==> config.mk <==
export PLATFORM = asap7
export DESIGN_NAME = adc_sample_sched_flat
export DESIGN_NICKNAME = d
export VERILOG_FILES = /design/src/rtl/adc_sample_sched_if.sv /design/src/rtl/adc_sample_sched.sv /design/src/flat_wrapper.sv
export SDC_FILE = /design/constraint.sdc
export NUM_CORES = 1
export LEC_CHECK = 0
export CAP_MARGIN = 15
export CORE_MARGIN = 1
export CORE_UTILIZATION = 60
export CORNER = TC
export DETAILED_ROUTE_END_ITERATION = 12
export DONT_BUFFER_PORTS = 1
export PLACE_DENSITY = 0.75
export SLEW_MARGIN = 10
export SYNTH_ARGS = -nofsm -noshare
export SYNTH_HDL_FRONTEND = slang
export SYNTH_SLANG_ARGS = --single-unit
==> constraint.sdc <==
# times in ps, capacitances in fF
create_clock -name clk -period 940 [get_ports clk]
set_input_delay 188 -clock clk [delete_from_list [all_inputs] [get_ports clk]]
set_output_delay 188 -clock clk [all_outputs]
set_load 2 [all_outputs]
==> src/rtl/adc_sample_sched_if.sv <==
`default_nettype none
// ============================================================================
//  Module      : adc_sample_sched_if
//  Description : Handshake between the sample scheduler (master) and the
//                SPI ADC engine (slave): start request, busy, result strobe
//                and data.
//  Revision    : 1.0 - initial release
// ============================================================================
interface adc_sample_sched_if;
    logic        adc_start;
    logic        adc_busy;
    logic        adc_valid;
    logic [11:0] adc_data;

    modport master (
        output adc_start,
        input  adc_busy,
        input  adc_valid,
        input  adc_data
    );

    modport slave (
        input  adc_start,
        output adc_busy,
        output adc_valid,
        output adc_data
    );
endinterface
`default_nettype wire

==> src/rtl/adc_sample_sched.sv <==
`default_nettype none
// ============================================================================
//  Module      : adc_sample_sched
//  Description : Periodically requests ADC conversions, averages batches of
//                2**AVG_LOG2 samples, converts the average to four BCD
//                digits by serial double-dabble and publishes them. Sticky
//                overrun and timeout flags.
//  Revision    : 1.0 - initial release
// ============================================================================
module adc_sample_sched #(
    parameter int PERIOD_W = 24,
    parameter int AVG_LOG2 = 2,
    parameter int TIMEOUT  = 1024
) (
    input  logic                clk,
    input  logic                rst,
    input  logic                en,
    input  logic [PERIOD_W-1:0] period,
    input  logic                err_clr,
    adc_sample_sched_if.master  adc,
    output logic [3:0]          ones,
    output logic [3:0]          tens,
    output logic [3:0]          hundreds,
    output logic [3:0]          thousands,
    output logic                disp_valid,
    output logic                overrun,
    output logic                timeout_err
);

    localparam int ACC_W = 12 + AVG_LOG2;
    localparam int CNT_W = AVG_LOG2 + 1;
    localparam int TO_W  = $clog2(TIMEOUT + 1);
    localparam logic [CNT_W-1:0] c_last_idx = CNT_W'((1 << AVG_LOG2) - 1);
    localparam logic [TO_W-1:0]  c_to_last  = TO_W'(TIMEOUT - 1);

    typedef enum logic [2:0] {
        S_IDLE      = 3'd0,
        S_WAIT_TICK = 3'd1,
        S_START     = 3'd2,
        S_WAIT_DATA = 3'd3,
        S_LOAD      = 3'd4,
        S_BCD       = 3'd5,
        S_PUBLISH   = 3'd6
    } state_t;

    state_t              r_state;
    logic [PERIOD_W-1:0] r_tick_cnt;
    logic [PERIOD_W-1:0] r_period;
    logic [ACC_W-1:0]    r_acc;
    logic [CNT_W-1:0]    r_cnt;
    logic [TO_W-1:0]     r_to_cnt;
    logic [11:0]         r_bin;
    logic [15:0]         r_bcd;
    logic [3:0]          r_iter;
    logic [15:0]         r_digits;
    logic                r_adc_start;
    logic                r_disp_valid;
    logic                r_overrun;
    logic                r_timeout;

    logic [PERIOD_W-1:0] w_period_sat;
    logic                w_tick;
    logic                w_ovr_set;
    logic                w_to_set;
    logic [15:0]         w_bcd_adj;

    // Periods below 2 would make the tick permanent, so clamp them.
    assign w_period_sat = (period < PERIOD_W'(2)) ? PERIOD_W'(2) : period;
    assign w_tick       = en && (r_state != S_IDLE) && (r_tick_cnt == r_period - 1'b1);
    // A tick outside WAIT_TICK is dropped and flagged rather than queued.
    assign w_ovr_set    = w_tick && (r_state != S_WAIT_TICK);
    assign w_to_set     = en && (r_state == S_WAIT_DATA) && !adc.adc_valid
                          && (r_to_cnt == c_to_last);

    // Double-dabble correction: bump each digit >= 5 before the shift.
    for (genvar gi = 0; gi < 4; gi++) begin : g_dd_adj
        assign w_bcd_adj[gi*4 +: 4] = (r_bcd[gi*4 +: 4] >= 4'd5) ?
                                      r_bcd[gi*4 +: 4] + 4'd3 : r_bcd[gi*4 +: 4];
    end

    // Tick counter: held at 0 (and period reloaded) while idle or disabled.
    always_ff @(posedge clk) begin
        if (rst) begin
            r_tick_cnt <= '0;
            r_period   <= '0;
        end else if (!en || r_state == S_IDLE || w_tick) begin
            r_tick_cnt <= '0;
            r_period   <= w_period_sat;
        end else begin
            r_tick_cnt <= r_tick_cnt + 1'b1;
        end
    end

    // Sequencer: request, accumulate, convert, publish; sticky error flags.
    always_ff @(posedge clk) begin
        if (rst) begin
            r_state      <= S_IDLE;
            r_acc        <= '0;
            r_cnt        <= '0;
            r_to_cnt     <= '0;
            r_bin        <= '0;
            r_bcd        <= '0;
            r_iter       <= '0;
            r_digits     <= '0;
            r_adc_start  <= 1'b0;
            r_disp_valid <= 1'b0;
            r_overrun    <= 1'b0;
            r_timeout    <= 1'b0;
        end else begin
            r_adc_start  <= 1'b0;
            r_disp_valid <= 1'b0;
            r_overrun    <= w_ovr_set | (r_overrun & ~err_clr);
            r_timeout    <= w_to_set  | (r_timeout & ~err_clr);
            if (!en) begin
                r_state <= S_IDLE;
                r_acc   <= '0;
                r_cnt   <= '0;
            end else begin
                case (r_state)
                    S_IDLE: r_state <= S_WAIT_TICK;
                    S_WAIT_TICK: begin
                        if (w_tick) r_state <= S_START;
                    end
                    S_START: begin
                        if (!adc.adc_busy) begin
                            r_adc_start <= 1'b1;
                            r_to_cnt    <= '0;
                            r_state     <= S_WAIT_DATA;
                        end
                    end
                    S_WAIT_DATA: begin
                        if (adc.adc_valid) begin
                            r_acc <= r_acc + ACC_W'(adc.adc_data);
                            if (r_cnt == c_last_idx) begin
                                r_state <= S_LOAD;
                            end else begin
                                r_cnt   <= r_cnt + 1'b1;
                                r_state <= S_WAIT_TICK;
                            end
                        end else if (w_to_set) begin
                            r_acc   <= '0;
                            r_cnt   <= '0;
                            r_state <= S_WAIT_TICK;
                        end else begin
                            r_to_cnt <= r_to_cnt + 1'b1;
                        end
                    end
                    S_LOAD: begin
                        r_bin   <= 12'(r_acc >> AVG_LOG2);
                        r_bcd   <= '0;
                        r_iter  <= '0;
                        r_acc   <= '0;
                        r_cnt   <= '0;
                        r_state <= S_BCD;
                    end
                    S_BCD: begin
                        {r_bcd, r_bin} <= {w_bcd_adj, r_bin} << 1;
                        r_iter         <= r_iter + 1'b1;
                        if (r_iter == 4'd11) r_state <= S_PUBLISH;
                    end
                    S_PUBLISH: begin
                        r_digits     <= r_bcd;
                        r_disp_valid <= 1'b1;
                        r_state      <= S_WAIT_TICK;
                    end
                    default: r_state <= S_IDLE;
                endcase
            end
        end
    end

    assign adc.adc_start = r_adc_start;
    assign ones          = r_digits[3:0];
    assign tens          = r_digits[7:4];
    assign hundreds      = r_digits[11:8];
    assign thousands     = r_digits[15:12];
    assign disp_valid    = r_disp_valid;
    assign overrun       = r_overrun;
    assign timeout_err   = r_timeout;

endmodule
`default_nettype wire

==> src/flat_wrapper.sv <==
// flat-port wrapper written by rule: the top's interface ports become plain ports
module adc_sample_sched_flat 
#(
    parameter int PERIOD_W = 24,
    parameter int AVG_LOG2 = 2,
    parameter int TIMEOUT  = 1024
)
  (clk, rst, en, period, err_clr, ones, tens, hundreds, thousands, disp_valid, overrun, timeout_err, adc_adc_start, adc_adc_busy, adc_adc_valid, adc_adc_data);
  adc_sample_sched_if adc_i ();
  input  logic clk;
  input  logic rst;
  input  logic en;
  input  logic [PERIOD_W-1:0] period;
  input  logic err_clr;
  output logic [3:0] ones;
  output logic [3:0] tens;
  output logic [3:0] hundreds;
  output logic [3:0] thousands;
  output logic disp_valid;
  output logic overrun;
  output logic timeout_err;
  output wire logic [$bits(adc_i.adc_start)-1:0] adc_adc_start;
  input wire logic [$bits(adc_i.adc_busy)-1:0] adc_adc_busy;
  input wire logic [$bits(adc_i.adc_valid)-1:0] adc_adc_valid;
  input wire logic [$bits(adc_i.adc_data)-1:0] adc_adc_data;
  assign adc_adc_start = adc_i.adc_start;
  assign adc_i.adc_busy = adc_adc_busy;
  assign adc_i.adc_valid = adc_adc_valid;
  assign adc_i.adc_data = adc_adc_data;
  adc_sample_sched #(.PERIOD_W(PERIOD_W), .AVG_LOG2(AVG_LOG2), .TIMEOUT(TIMEOUT)) u_core (.clk(clk), .rst(rst), .en(en), .period(period), .err_clr(err_clr), .adc(adc_i), .ones(ones), .tens(tens), .hundreds(hundreds), .thousands(thousands), .disp_valid(disp_valid), .overrun(overrun), .timeout_err(timeout_err));
endmodule
==> asap7_excerpts/config.mk <==
# Some lines of asap7/config.mk
# A value set with ?= is a default, which the design's own settings replace.
export DONT_USE_CELLS          = *x1p*_ASAP7* *xp*_ASAP7*
export DONT_USE_CELLS          += SDF* ICG*
export PLACE_DENSITY ?= 0.60
export MIN_ROUTING_LAYER       ?= M2
export MIN_CLK_ROUTING_LAYER   ?= M4
export MAX_ROUTING_LAYER       ?= M7
==> asap7_excerpts/tech.lef <==
# Some lines of asap7/lef/asap7_tech_1x_201209.lef
LAYER M2
  TYPE ROUTING ;
  DIRECTION HORIZONTAL ;
  WIDTH 0.018 ;
  PITCH 0.045 0.036 ;
END M2
LAYER M3
  TYPE ROUTING ;
  DIRECTION VERTICAL ;
  PITCH 0.036 ;
  WIDTH 0.018 ;
END M3
LAYER M4
  TYPE ROUTING ;
  DIRECTION HORIZONTAL ;
  PITCH 0.048 ;
  WIDTH 0.024 ;
END M4
LAYER M5
  TYPE ROUTING ;
  DIRECTION VERTICAL ;
  PITCH 0.048 ;
  WIDTH 0.024 ;
END M5
LAYER M6
  TYPE ROUTING ;
  DIRECTION HORIZONTAL ;
  PITCH 0.064 ;
  WIDTH 0.032 ;
END M6
LAYER M7
  TYPE ROUTING ;
  DIRECTION VERTICAL ;
  PITCH 0.064 ;
  WIDTH 0.032 ;
  TYPE ROUTING ;
  DIRECTION VERTICAL ;
END M7
# Some lines of asap7/lef/asap7sc7p5t_28_R_1x_220121a.lef
SITE asap7sc7p5t
  CLASS CORE ;
  SIZE 0.054 BY 0.270 ;
END asap7sc7p5t
==> asap7_excerpts/setRC.tcl <==
# Some lines of asap7/setRC.tcl
# Resistance in kohm and capacitance in fF, per um of wire. Final timing uses extracted values instead.
set_layer_rc -layer M2 -resistance 4.62311E-02 -capacitance 1.84542E-01
set_layer_rc -layer M3 -resistance 3.63251E-02 -capacitance 1.53955E-01
set_layer_rc -layer M4 -resistance 2.03083E-02 -capacitance 1.89434E-01
set_layer_rc -layer M5 -resistance 1.93005E-02 -capacitance 1.71593E-01
set_layer_rc -layer M6 -resistance 1.18619E-02 -capacitance 1.76146E-01
set_layer_rc -layer M7 -resistance 1.25311E-02 -capacitance 1.47030E-01
set_wire_rc -signal -resistance 3.23151E-02 -capacitance 1.73323E-01
set_wire_rc -clock -resistance 5.13971E-02 -capacitance 1.44549E-01
==> asap7_excerpts/cells.lib <==
/* Excerpt of the cell library that the flow read, with its values unchanged. It holds, for a
   selection of cell families, the type with the most instances after synthesis of run 1. Some cells
   of the worst setup path after layout of run 1 are included. Some of that path's arcs have their
   delay table, with only the index points near the path's slews and loads. Where several tables fit
   an arc's edges, the slowest sets its delay; tables that set no delay on this path are left out.
   All files have the units and conditions of the first. Other cells, attributes and tables are
   omitted. */
/* asap7/lib/NLDM/asap7sc7p5t_INVBUF_RVT_TT_nldm_220122.lib.gz */
library (asap7sc7p5t_INVBUF_RVT_TT_nldm_211120) {
  delay_model : table_lookup;
  capacitive_load_unit (1,ff);
  leakage_power_unit : "1pW";
  time_unit : "1ps";
  voltage_unit : "1V";
  input_threshold_pct_fall : 50;
  input_threshold_pct_rise : 50;
  nom_temperature : 25;
  nom_voltage : 0.7;
  output_threshold_pct_fall : 50;
  output_threshold_pct_rise : 50;
  slew_lower_threshold_pct_fall : 10;
  slew_lower_threshold_pct_rise : 10;
  slew_upper_threshold_pct_fall : 90;
  slew_upper_threshold_pct_rise : 90;
  operating_conditions (PVT_0P7V_25C) {
    process : 1;
    temperature : 25;
    voltage : 0.7;
  }
  cell (INVx1_ASAP7_75t_R) {
    area : 0.04374;
    leakage_power () {
      value : 51.1588;
    }
    pin (Y) {
      direction : output;
      function : "!A";
    }
    pin (A) {
      direction : input;
      capacitance : 0.619928;
    }
  }
}
/* asap7/lib/NLDM/asap7sc7p5t_OA_RVT_TT_nldm_211120.lib.gz */
library (asap7sc7p5t_OA_RVT_TT_nldm_211120) {
  lu_table_template (delay_template_7x7_x1) {
    variable_1 : input_net_transition;
    variable_2 : total_output_net_capacitance;
  }
  cell (OA211x2_ASAP7_75t_R) {
    area : 0.11664;
    pin (Y) {
      direction : output;
      function : "(A1 * B * C) + (A2 * B * C)";
      timing () {
        related_pin : "C";
        timing_sense : positive_unate;
        timing_type : combinational;
        when : "(A1 * A2 * B)";
        cell_fall (delay_template_7x7_x1) {
          index_1 ("40, 80, 160");
          index_2 ("1.44, 2.88");
          values ( \
            "49.774, 53.8421", \
            "64.0913, 68.2256", \
            "86.499, 91.0953" \
          );
        }
      }
    }
    pin (A1) {
      direction : input;
      capacitance : 0.488092;
    }
    pin (A2) {
      direction : input;
      capacitance : 0.516908;
    }
    pin (B) {
      direction : input;
      capacitance : 0.393812;
    }
    pin (C) {
      direction : input;
      capacitance : 0.404454;
    }
  }
}
/* asap7/lib/NLDM/asap7sc7p5t_SEQ_RVT_TT_nldm_220123.lib */
library (asap7sc7p5t_SEQ_RVT_TT_nldm_220123) {
  lu_table_template (delay_template_7x7) {
    variable_1 : input_net_transition;
    variable_2 : total_output_net_capacitance;
  }
  cell (DFFHQNx1_ASAP7_75t_R) {
    area : 0.2916;
    leakage_power () {
      value : 229.737;
    }
    pin (QN) {
      direction : output;
      function : "IQN";
      timing () {
        related_pin : "CLK";
        timing_sense : non_unate;
        timing_type : rising_edge;
        cell_rise (delay_template_7x7) {
          index_1 ("5, 10, 20");
          index_2 ("2.88, 5.76, 11.52");
          values ( \
            "59.6949, 73.0025, 96.6372", \
            "61.4278, 74.7336, 98.3684", \
            "64.6866, 77.9935, 101.628" \
          );
        }
      }
    }
    pin (CLK) {
      direction : input;
      capacitance : 0.474736;
    }
    pin (D) {
      direction : input;
      capacitance : 0.558822;
    }
    ff (IQN,IQNN) {
      clocked_on : "CLK";
      next_state : "!D";
    }
  }
}
/* asap7/lib/NLDM/asap7sc7p5t_SIMPLE_RVT_TT_nldm_211120.lib.gz */
library (asap7sc7p5t_SIMPLE_RVT_TT_nldm_211120) {
  lu_table_template (delay_template_7x7_x1) {
    variable_1 : input_net_transition;
    variable_2 : total_output_net_capacitance;
  }
  cell (AND3x1_ASAP7_75t_R) {
    area : 0.08748;
    pin (Y) {
      direction : output;
      function : "(A * B * C)";
      timing () {
        related_pin : "B";
        timing_sense : positive_unate;
        timing_type : combinational;
        cell_rise (delay_template_7x7_x1) {
          index_1 ("40, 80, 160");
          index_2 ("0.72, 1.44, 2.88");
          values ( \
            "30.2558, 34.1009, 40.6426", \
            "36.0929, 39.9638, 46.6283", \
            "44.0733, 48.1499, 54.9234" \
          );
        }
      }
    }
    pin (A) {
      direction : input;
      capacitance : 0.589755;
    }
    pin (B) {
      direction : input;
      capacitance : 0.553015;
    }
    pin (C) {
      direction : input;
      capacitance : 0.55229;
    }
  }
  cell (NAND2x1_ASAP7_75t_R) {
    area : 0.08748;
    leakage_power () {
      value : 91.2355;
    }
    pin (Y) {
      direction : output;
      function : "(!A) + (!B)";
    }
    pin (A) {
      direction : input;
      capacitance : 0.990183;
    }
    pin (B) {
      direction : input;
      capacitance : 0.990331;
    }
  }
  cell (OR3x1_ASAP7_75t_R) {
    area : 0.08748;
    pin (Y) {
      direction : output;
      function : "(A) + (B) + (C)";
      timing () {
        related_pin : "C";
        timing_sense : positive_unate;
        timing_type : combinational;
        cell_fall (delay_template_7x7_x1) {
          index_1 ("5, 10");
          index_2 ("0.72, 1.44, 2.88");
          values ( \
            "27.9606, 31.5357, 37.4773", \
            "29.074, 32.6708, 38.621" \
          );
        }
      }
    }
    pin (A) {
      direction : input;
      capacitance : 0.591509;
    }
    pin (B) {
      direction : input;
      capacitance : 0.553062;
    }
    pin (C) {
      direction : input;
      capacitance : 0.553348;
    }
  }
  cell (XNOR2x2_ASAP7_75t_R) {
    area : 0.16038;
    pin (Y) {
      direction : output;
      function : "(A * B) + (!A * !B)";
      timing () {
        related_pin : "B";
        timing_sense : negative_unate;
        timing_type : combinational;
        when : "!A";
        cell_fall (delay_template_7x7_x1) {
          index_1 ("10, 20");
          index_2 ("1.44, 2.88, 5.76");
          values ( \
            "35.6131, 39.2336, 45.1802", \
            "38.2382, 41.883, 47.8217" \
          );
        }
      }
    }
    pin (A) {
      direction : input;
      capacitance : 0.972655;
    }
    pin (B) {
      direction : input;
      capacitance : 0.940348;
    }
  }
}
; The excerpt's cells in the synthesized netlist of run 1
[synth_cell_usage]
columns = lib_cell, count, total_area_um2
row1 = DFFHQNx1, 131, 38.200
row2 = INVx1, 92, 4.024
row3 = NAND2x1, 87, 7.611
row4 = OA211x2, 66, 7.698
row5 = AND3x1, 50, 4.374
row6 = XNOR2x2, 44, 7.057
row7 = OR3x1, 42, 3.674
row8 = types not in the excerpt (31), 339, 35.911
row9 = total, 851, 108.548

; Worst setup path after layout of run 1, arc by arc
; Loads are pin plus wire capacitance. Wire resistance can move a delay away from a plain table lookup.
[layout_path_start]
path_type = register to register
launch_clk_at_ps = 83.0
[layout_arcs]
columns = lib_cell, arc, edges, wire_delay_in_ps, in_slew_ps, load_cap_fF, arc_delay_ps, out_arrival_ps
row1 = DFFHQNx1, CLK -> QN, rise -> rise, 0.0, 14.5, 6.21, 77.8, 160.8
row2 = AND5x1, A -> Y, rise -> rise, 0.6, 66.3, 4.77, 64.8, 226.3
row3 = AND4x1, C -> Y, rise -> rise, 0.8, 52.6, 4.38, 54.5, 281.5
row4 = AND3x1, B -> Y, rise -> rise, 0.3, 48.5, 1.02, 33.1, 314.9
row5 = XNOR2x2, B -> Y, rise -> fall, 0.1, 16.0, 0.59, 35.0, 350.1
row6 = OR3x1, C -> Y, fall -> fall, 0.0, 9.0, 0.65, 28.5, 378.6
row7 = OR5x1, D -> Y, fall -> fall, 0.1, 11.3, 2.58, 56.1, 434.8
row8 = OA211x2, B -> Y, fall -> fall, 0.5, 30.4, 42.10, 107.0, 542.2
row9 = AND2x2, B -> Y, fall -> fall, 19.6, 176.8, 15.85, 79.3, 641.1
row10 = OA211x2, C -> Y, fall -> fall, 5.2, 67.6, 0.63, 57.3, 703.6
[layout_path_end]
arrival_ps = 703.7
required_time_ps = 1014.8
setup_slack_ps = 311.1

==> results of run 1 <==
## sequential cells by signal, summed over array words and instances (netlist names)
register / count
u_core.r_cnt: 3
u_core.r_iter: 4
u_core.r_bin: 12
u_core.r_digits: 16
u_core.r_state: 3
u_core.adc.adc_start: 1
u_core.r_tick_cnt: 24
u_core.r_to_cnt: 11
u_core.overrun: 1
u_core.r_acc: 14
u_core.disp_valid: 1
u_core.timeout_err: 1
u_core.r_bcd: 16
u_core.r_period: 24
## where the power goes
part	leakage (nW)	total [mW]	switching, mW	internal, mW
registers	28.9	0.174	0.00496	0.169
clock network	8.94	0.197	0.0675	0.129
logic	67.4	0.0320	0.0153	0.0166
total	105	0.403	0.0878	0.315
## cell usage in the layout, fill, tap and decap left out, types with 3 or more instances in the layout
cell type and instances:
BUFx2 3, OR5x1 11, AOI21x1 17, OA22x2 3
NAND2x1 87, NOR2x1 22, OA21x2 36, AOI22x1 4
BUFx3 3, OAI22x1 6, XNOR2x2 44, OR2x2 25
AO21x1 31, AND5x1 6, BUFx4f 3, BUFx24 3
BUFx10 19, AO32x1 9, XOR2x2 9, AND3x1 50
OAI21x1 17, INVx1 92, OA211x2 66, AND4x1 11
OR3x1 42, MAJx2 4, OR4x1 18, DFFHQNx1 131
AOI211x1 12, AO22x1 5, AO221x1 3, AND2x2 32
INVx3 3
## routing by layer
layer | global-route usage | share of wire
M7 | 0 | 0
M3 | 0.2173 | 0.51
M2 | 0.2287 | 0.37
M4 | 0.03016 | 0.081
M6 | 0 | 0
M5 | 0.03304 | 0.035
## logic make-up after synthesis
kind of cell / after synthesis / share of synthesized area
flip-flops: 131 / 0.3519
XOR/XNOR: 54 / 0.07992
AND/OR/NAND/NOR: 308 / 0.2600
AO/OA/AOI/OAI: 214 / 0.2329
buffers and inverters: 140 / 0.07038
adder cells (fa/ha/maj): 4 / 0.004835
## final cells by class
| class | instances | area [µm²] | share of cell area |
|---|---|---|---|
| clock buffer | 29 | 5.861 | 0.05135 |
| clock inverter | 3 | 0.2187 | 0.001916 |
| inverter | 92 | 4.024 | 0.03526 |
| timing repair buffer | 3 | 0.2624 | 0.002299 |
| sequential | 131 | 38.20 | 0.3347 |
| tap | 98 | 2.858 | 0.02504 |
| multi-input combinational | 580 | 62.71 | 0.5494 |
## how the worst max path moves through the flow
stage	from	to	slack [ps]	depth (start not counted)
final	u_core.r_period[8]	u_core.r_tick_cnt[7]	311	9
after floorplan	u_core.r_period[2]	u_core.r_period[16]	437	12
after global routing	u_core.r_period[2]	u_core.r_tick_cnt[12]	296	9
after global placement	en	u_core.r_tick_cnt[7]	341	7
after detailed placement	en	u_core.r_tick_cnt[7]	331	7
after CTS	u_core.r_period[2]	u_core.r_tick_cnt[7]	329	9
==> impl_results.md, run 1 <==
- Final Power: 0.4026 mW
- WL/cell: 2.190 µm
- Top post-synthesis cells by area: DFFHQNx1 (35%), OA211x2 (7.1%), NAND2x1 (7.0%)
- #FFs+latches synth: 131
- Unique masters post-synth: 38
- Synth Net Count: 893
- CTS tree: built
- Diodes inserted: 0
- DRT Pass-1 Iters: 4
- Detailed placement HPWL: around 1500 µm
- Most frequent cell on the critical path: OA211x2
- Hold-critical path depth: 1
- Ys flop type: DFFHQNx1
- Post-Syn Instances: ~850
- Total track usage: 0.1050
- Routed wire length: 2050 µm
- Clk sinks: 131
- Worst-skew pair later-pin latency: 85 ps
- Slew HR: 0.2753
- Register area share after synthesis: 0.3519
- Worst R2R End: u_core.r_tick_cnt[7]
- R2R cell count: 9
- Setup bufs post-CTS: 0
- Worst Clk Skew: 5.225 ps
- Most common library cells after synthesis: DFFHQNx1 (131), INVx1 (92), NAND2x1 (87), OA211x2 (66), AND3x1 (50)
- Top-count cell post-synth: DFFHQNx1
- WL M2: 768 µm
- Pre-CTS setup slack: between 300 and 400 ps
- Die Y-Extent: 15.45 µm
- Ratio of cells with drive above 1 in the final layout: 0.3091
- Kind of critical path: register to register
- CP startpoint kind: register
- Largest net degree at the start of global routing: slightly above 50
- Worst R2R Start: u_core.r_period[8]
- Netlist Area Pre-Place: 108.5 µm²
- Placed cell count: 904
- Area of the core: 177.2 µm²
- Dpl cell area: 108.1 µm²
- I/O pin cnt: 62
- Initial Util: 0.6127
- Overflow after GRT: 0
- Detail Route Antenna Nets: 0
- Max-capacitance violation count: 0
- VDD IR-drop max: 1175 µV
- Longest Clk Path Bufs: 2
- Syn Area/Cell: 0.1276 µm²
- CTS Hold Bufs: 0
- CP max-delay cell: OA211x2
- Status: complete, no violations
- Slowest Stage Delay on Critical Path: 107 ps
- Number of CTS-inserted buffers: 17
- Nets@finish: a little under 900
- Initial drt markers: 145
- Async S/R FF share, synth: 0
- GPL Wtd Cong: between 0.5 and 0.6
- Pleak: 105.3 nW
- Share of the synthesized area in the top cell type: 0.3519
- Final min period: 628.9 ps
- DRC viols: 0
- DR WL M4: about 170 µm
- Hold Crit Start: u_core.r_bin[2]
- Design Area, Final: between 100 and 150 µm²
- Buffers & Inverters on Critical Path: 0
- Finished Layout Cells: roughly 940
- CP top delay family: simple AND/OR/NAND/NOR gates
- Yosys Warn Count: 1
- Max-slew violation count: 0
- RSZ-0062 raised after global routing: false
- Critical Path Sink Type: register
- Final period utilization: 0.6690
- Detailed-route via count: 7456
- Required @ worst endpoint: 1015 ps
- Area grow syn2layout: 5.144%
- Fin. Hold Viols: 0
- M3 Wirelength: 1042 µm
- Input/output buffers: 0
- CTS root buffer: BUFx4
- Post-cts sizing count: 0
- Fin Setup TNS: 0 ps
- Worst hold-check path type: register to register
- Critical Path AT: between 700 and 800 ps
- DIE AREA: 238.7 µm²
- Final worst slack: 311.1 ps
- Reg2Reg Setup Slack: 311 ps
- Util after Layout: 0.6442
- Synth area leader: DFFHQNx1
- Max Clk Rate: 1590 MHz
- Vias/cell: roughly 8.0
- Horiz. Die Dim: 15.45 µm
- Worst Hold Slack: 57.46 ps
- H-tree levels: 4
- First-pass GRT wire length: 3329 µm
- # setup viols final: 0
- Cell Chain, Critical Path: AND5x1 > AND4x1 > AND3x1 > XNOR2x2 > OR3x1 > OR5x1 > OA211x2 > AND2x2 > OA211x2
- Hold endpoint: u_core.r_bin[2]
- Number of global-route vias before repair: around 7000
- Worst-Margin Slew: 231.9 ps
- Clock-pin slew of the registers on the worst-case setup and hold paths: 15 ps
- P per Cell Area: around 3500 nW/µm²
- Core Rows: between 40 and 50
- CP Max Fanout: 50
- FILL cells: slightly below 900
No activity file was read; power rests on OpenSTA's default activity.
==> run 2, diff against run 1 <==
Settings changed: ABC_AREA set to 1, CORE_UTILIZATION 60 to 58, PLACE_DENSITY 0.75 to 0.76.
Clock period 940 ps to 534 ps, I/O delays scaled along.
==> impl_results.md, run 2 <==
- Die Y-Extent: 16.20 µm (was 15.45 µm)
- CP startpoint kind: register (unchanged)
- Worst R2R End: u_core.r_tick_cnt[11] (was u_core.r_tick_cnt[7])
- Longest Clk Path Bufs: 2 (unchanged)
- Reg2Reg Setup Slack: 43 ps (was 311 ps)
- Area of the core: 198.6 µm² (was 177.2 µm²)
- Hold-critical path depth: 1 (unchanged)
- Final period utilization: 0.9192 (was 0.6690)
- Routed wire length: 1956 µm (was 2050 µm)
- Ratio of cells with drive above 1 in the final layout: 0.2303 (was 0.3091)
- Dpl cell area: 118.1 µm² (was 108.1 µm²)
- H-tree levels: 4 (unchanged)
- Vias/cell: 6.965 (was 7.966)
- Max-capacitance violation count: 0 (unchanged)
- M3 Track Usage GR: 0.2000 (was 0.2173)
- P per Cell Area: 5790 nW/µm² (was 3527 nW/µm²)
- Overflow after GRT: 0 (unchanged)
- Total track usage: 0.09334 (was 0.1050)
- Number of global-route vias before repair: 6940 (was 6969)
- GPL Wtd Cong: 0.5703 (was 0.5815)
- Detailed placement HPWL: 1466 µm (was 1455 µm)
- Worst-skew pair later-pin latency: 85 ps (about the same)
- WL/cell: 1.831 µm (was 2.190 µm)
- CP top delay family: simple AND/OR/NAND/NOR gates (unchanged)
- Pleak: 110.7 nW (was 105.3 nW)
- DRT Pass-1 Iters: 4 (unchanged)
- Max Clk Rate: 2037 MHz (was 1590 MHz)
- Detailed-route via count: 7439 (was 7456)
- Finished Layout Cells: 1068 (was 936)
- Diodes inserted: 0 (unchanged)
- DRC viols: 0 (unchanged)
- FILL cells: 1066 (was 865)
- Critical Path AT: 560 ps (was 704 ps)
- CTS Hold Bufs: 0 (unchanged)
- Synth area leader: DFFHQNx1 (unchanged)
- Most common library cells after synthesis: INVx1 (146), DFFHQNx1 (131), NAND2x1 (104), NOR2x1 (85) (was DFFHQNx1 (131), INVx1 (92), NAND2x1 (87), OA211x2 (66), AND3x1 (50))
- Buffers & Inverters on Critical Path: 1 (was 0)
- Final min period: 490.9 ps (was 628.9 ps)
- Slew HR: 0.5187 (was 0.2753)
- I/O pin cnt: 62 (unchanged)
- Net Switching: 0.1921 mW (was 0.08776 mW)
- Design Area, Final: 124.9 µm² (was 114.1 µm²)
- Input/output buffers: 0 (unchanged)
- #FFs+latches synth: 131 (unchanged)
- R2R cell count: 13 (was 9)
- Status: complete, no violations (unchanged)
- CP max-delay cell: DFFHQNx1 (was OA211x2)
- Critical Path Sink Type: register (unchanged)
- Reg power frac: 0.420 (was 0.432)
- Post-Syn Instances: 952 (was 851)
- # setup viols final: 0 (unchanged)
- Worst setup path start: u_core.r_period[1] (was u_core.r_period[8])
- VDD IR-drop max: 2220 µV (was 1175 µV)
- Top Registers: u_core.r_period: 24 flops, u_core.r_tick_cnt: 24 flops (unchanged)
- Number of CTS-inserted buffers: 17 (unchanged)
- DIE AREA: 262.4 µm² (was 238.7 µm²)
- Horiz. Die Dim: 16.20 µm (was 15.45 µm)
- Cell Chain, Critical Path: NAND2x2 > NOR2x2 > NAND2x2 > NOR2x2 > XOR2x1 > NOR2x1 > NAND2x1 > NOR2x1 > NAND2x1 > NOR2x1 > AOI21x1 > BUFx3 > AND4x1 (was AND5x1 > AND4x1 > AND3x1 > XNOR2x2 > OR3x1 > OR5x1 > OA211x2 > AND2x2 > OA211x2)
- Worst-Margin Slew: 154.0 ps (was 231.9 ps)
- Fin. Hold Viols: 0 (unchanged)
- Ys flop type: DFFHQNx1 (unchanged)
- CP Max Fanout: 27 (was 50)
- Worst Hold Slack: 14.88 ps (was 57.46 ps)
- Setup bufs post-CTS: 0 (unchanged)
- First-pass GRT wire length: 3201 µm (was 3329 µm)
- Share of the synthesized area in the top cell type: 0.3266 (was 0.3519)
- Clock-pin slew of the registers on the worst-case setup and hold paths: 16 ps (was 15 ps)
- Detail Route Antenna Nets: 0 (unchanged)
- Core Rows: 52 (was 49)
- Async S/R FF share, synth: 0 (unchanged)
- Util after Layout: 0.6288 (was 0.6442)
- Top-count cell post-synth: INVx1 (was DFFHQNx1)
- Syn Area/Cell: 0.1228 µm² (was 0.1276 µm²)
- Clk sinks: 131 (unchanged)
- Top post-synthesis cells by area: DFFHQNx1 (33%), NAND2x1 (7.8%), NOR2x1 (6.4%) (was DFFHQNx1 (35%), OA211x2 (7.1%), NAND2x1 (7.0%))
- Worst path depth: 13 (was 9)
- Worst Clk Skew: 5.527 ps (was 5.225 ps)
- Most frequent cells in the layout: INVx1 (145), DFFHQNx1 (131), NAND2x1 (104), NOR2x1 (85) (was DFFHQNx1 (131), INVx1 (92), NAND2x1 (87), OA211x2 (66), AND3x1 (50))
- Slowest Stage Delay on Critical Path: 73 ps (was 107 ps)
- Most frequent cell on the critical path: NOR2x1 (was OA211x2)
- Most common cell after layout, fill and taps aside: INVx1 (was DFFHQNx1)
- CTS root buffer: BUFx4 (unchanged)
- Post-cts sizing count: 0 (unchanged)
- Largest net degree at the start of global routing: 55 (was 51)
- Yosys Warn Count: 1 (unchanged)
- Logic pwr share: 0.104 (was 0.079)
- M4 Track Usage GR: 0.02555 (was 0.03016)
- Worst hold-check path type: primary input to register (was register to register)
- Synth Net Count: 994 (was 893)
- Nets@finish: 993 (was 867)
- Placed cell count: 1036 (was 904)
- RSZ-0062 raised after global routing: false (unchanged)
- Netlist Area Pre-Place: 116.9 µm² (was 108.5 µm²)
- Power Internal: 0.5310 mW (was 0.3147 mW)
- Register area share after synthesis: 0.3266 (was 0.3519)
- Required @ worst endpoint: 603 ps (was 1015 ps)
- Clock power share: 0.476 (was 0.489)
- Kind of critical path: register to register (unchanged)
- Worst R2R Start: u_core.r_period[1] (was u_core.r_period[8])
- Area grow syn2layout: 6.807% (was 5.144%)
- Switching share of power: 0.2657 (was 0.2180)
- Max-slew violation count: 0 (unchanged)
- Top Usage Layer GRT: M3 (was M2)
- CTS tree: built (unchanged)
- GR Util M2: 0.1973 (was 0.2287)
- Unique masters post-synth: 38 (unchanged)
- Fin Setup TNS: 0 ps (unchanged)
- Initial Util: 0.5887 (was 0.6127)
- Crit path capture: u_core.r_tick_cnt[11] (was u_core.r_tick_cnt[7])
- Initial drt markers: 149 (was 145)
[run 2: changes by cell type after synthesis, moves of 19 or more]
| cell | before | now |
|---|---|---|
| OR2x2 | 25 | 6 |
| XOR2x2 | 9 | 38 |
| BUFx2 | 44 | 20 |
| OR3x1 | 42 | 11 |
| AO21x1 | 31 | 55 |
| AND2x2 | 32 | 52 |
| XNOR2x2 | 44 | 20 |
| NOR2x1 | 22 | 85 |
| AOI21x1 | 17 | 52 |
| OAI21x1 | 17 | 55 |
| INVx1 | 92 | 146 |
| OA211x2 | 66 | 20 |
[run 2: area by class of cell]
type	count	area (µm²)	area share
Inverter	147	6.459	0.05171
Clock buffer	21	4.797	0.03840
Multi-Input combinational cell	642	69.21	0.5541
Tap cell	104	3.033	0.02428
Timing Repair Buffer	12	1.166	0.009338
Clock inverter	11	2.041	0.01634
Sequential cell	131	38.20	0.3058
[run 2: logic make-up after synthesis]
kind of cell,Yosys count,synth area share
flip-flops,131,0.3266
AND/OR/NAND/NOR,349,0.2892
AO/OA/AOI/OAI,232,0.2193
buffers and inverters,179,0.08154
adder cells (fa/ha/maj),2,0.002244
XOR/XNOR,59,0.08104
[run 2: power groups by stage]
stage | Combinational, mW | Sequential (mW) | Clock [mW]
after floorplan | 0.0732 | 0.312 | 0
after global placement | 0.0746 | 0.313 | 0
after detailed placement | 0.0751 | 0.313 | 0
after CTS | 0.0754 | 0.304 | 0.348
after global routing | 0.0789 | 0.304 | 0.357
final | 0.0752 | 0.304 | 0.344
[run 2: worst min-delay path by stage]
| stage | from | to | slack [ps] |
|---|---|---|---|
| 2_1_floorplan | u_core.r_to_cnt[10] | u_core.r_to_cnt[10] | 51 |
| 3_3_place_gp | u_core.r_to_cnt[10] | u_core.r_to_cnt[10] | 53 |
| 3_5_place_dp | u_core.r_to_cnt[10] | u_core.r_to_cnt[10] | 52 |
| 4_1_cts | rst | u_core.timeout_err | 12 |
| 5_1_grt | rst | u_core.timeout_err | 9 |
| 6_report | rst | u_core.timeout_err | 15 |
[run 2: routing by layer]
layer | up-vias | wire (µm) | share of wire
M7 | - | 0 | 0
M5 | 2 | 72 | 0.037
M2 | 4018 | 744 | 0.38
M3 | 264 | 1022 | 0.52
M4 | 72 | 117 | 0.060
M1 | 3083 | - | -
M6 | 0 | 0 | 0
[run 2: through the flow]
stage	total power [mW]	setup WS, ps
5_1_grt	0.7400	25.05
4_1_cts	0.7271	46.99
6_report	0.7232	43.12
2_1_floorplan	0.3850	110.1
3_3_place_gp	0.3878	57.39
3_5_place_dp	0.3884	48.01
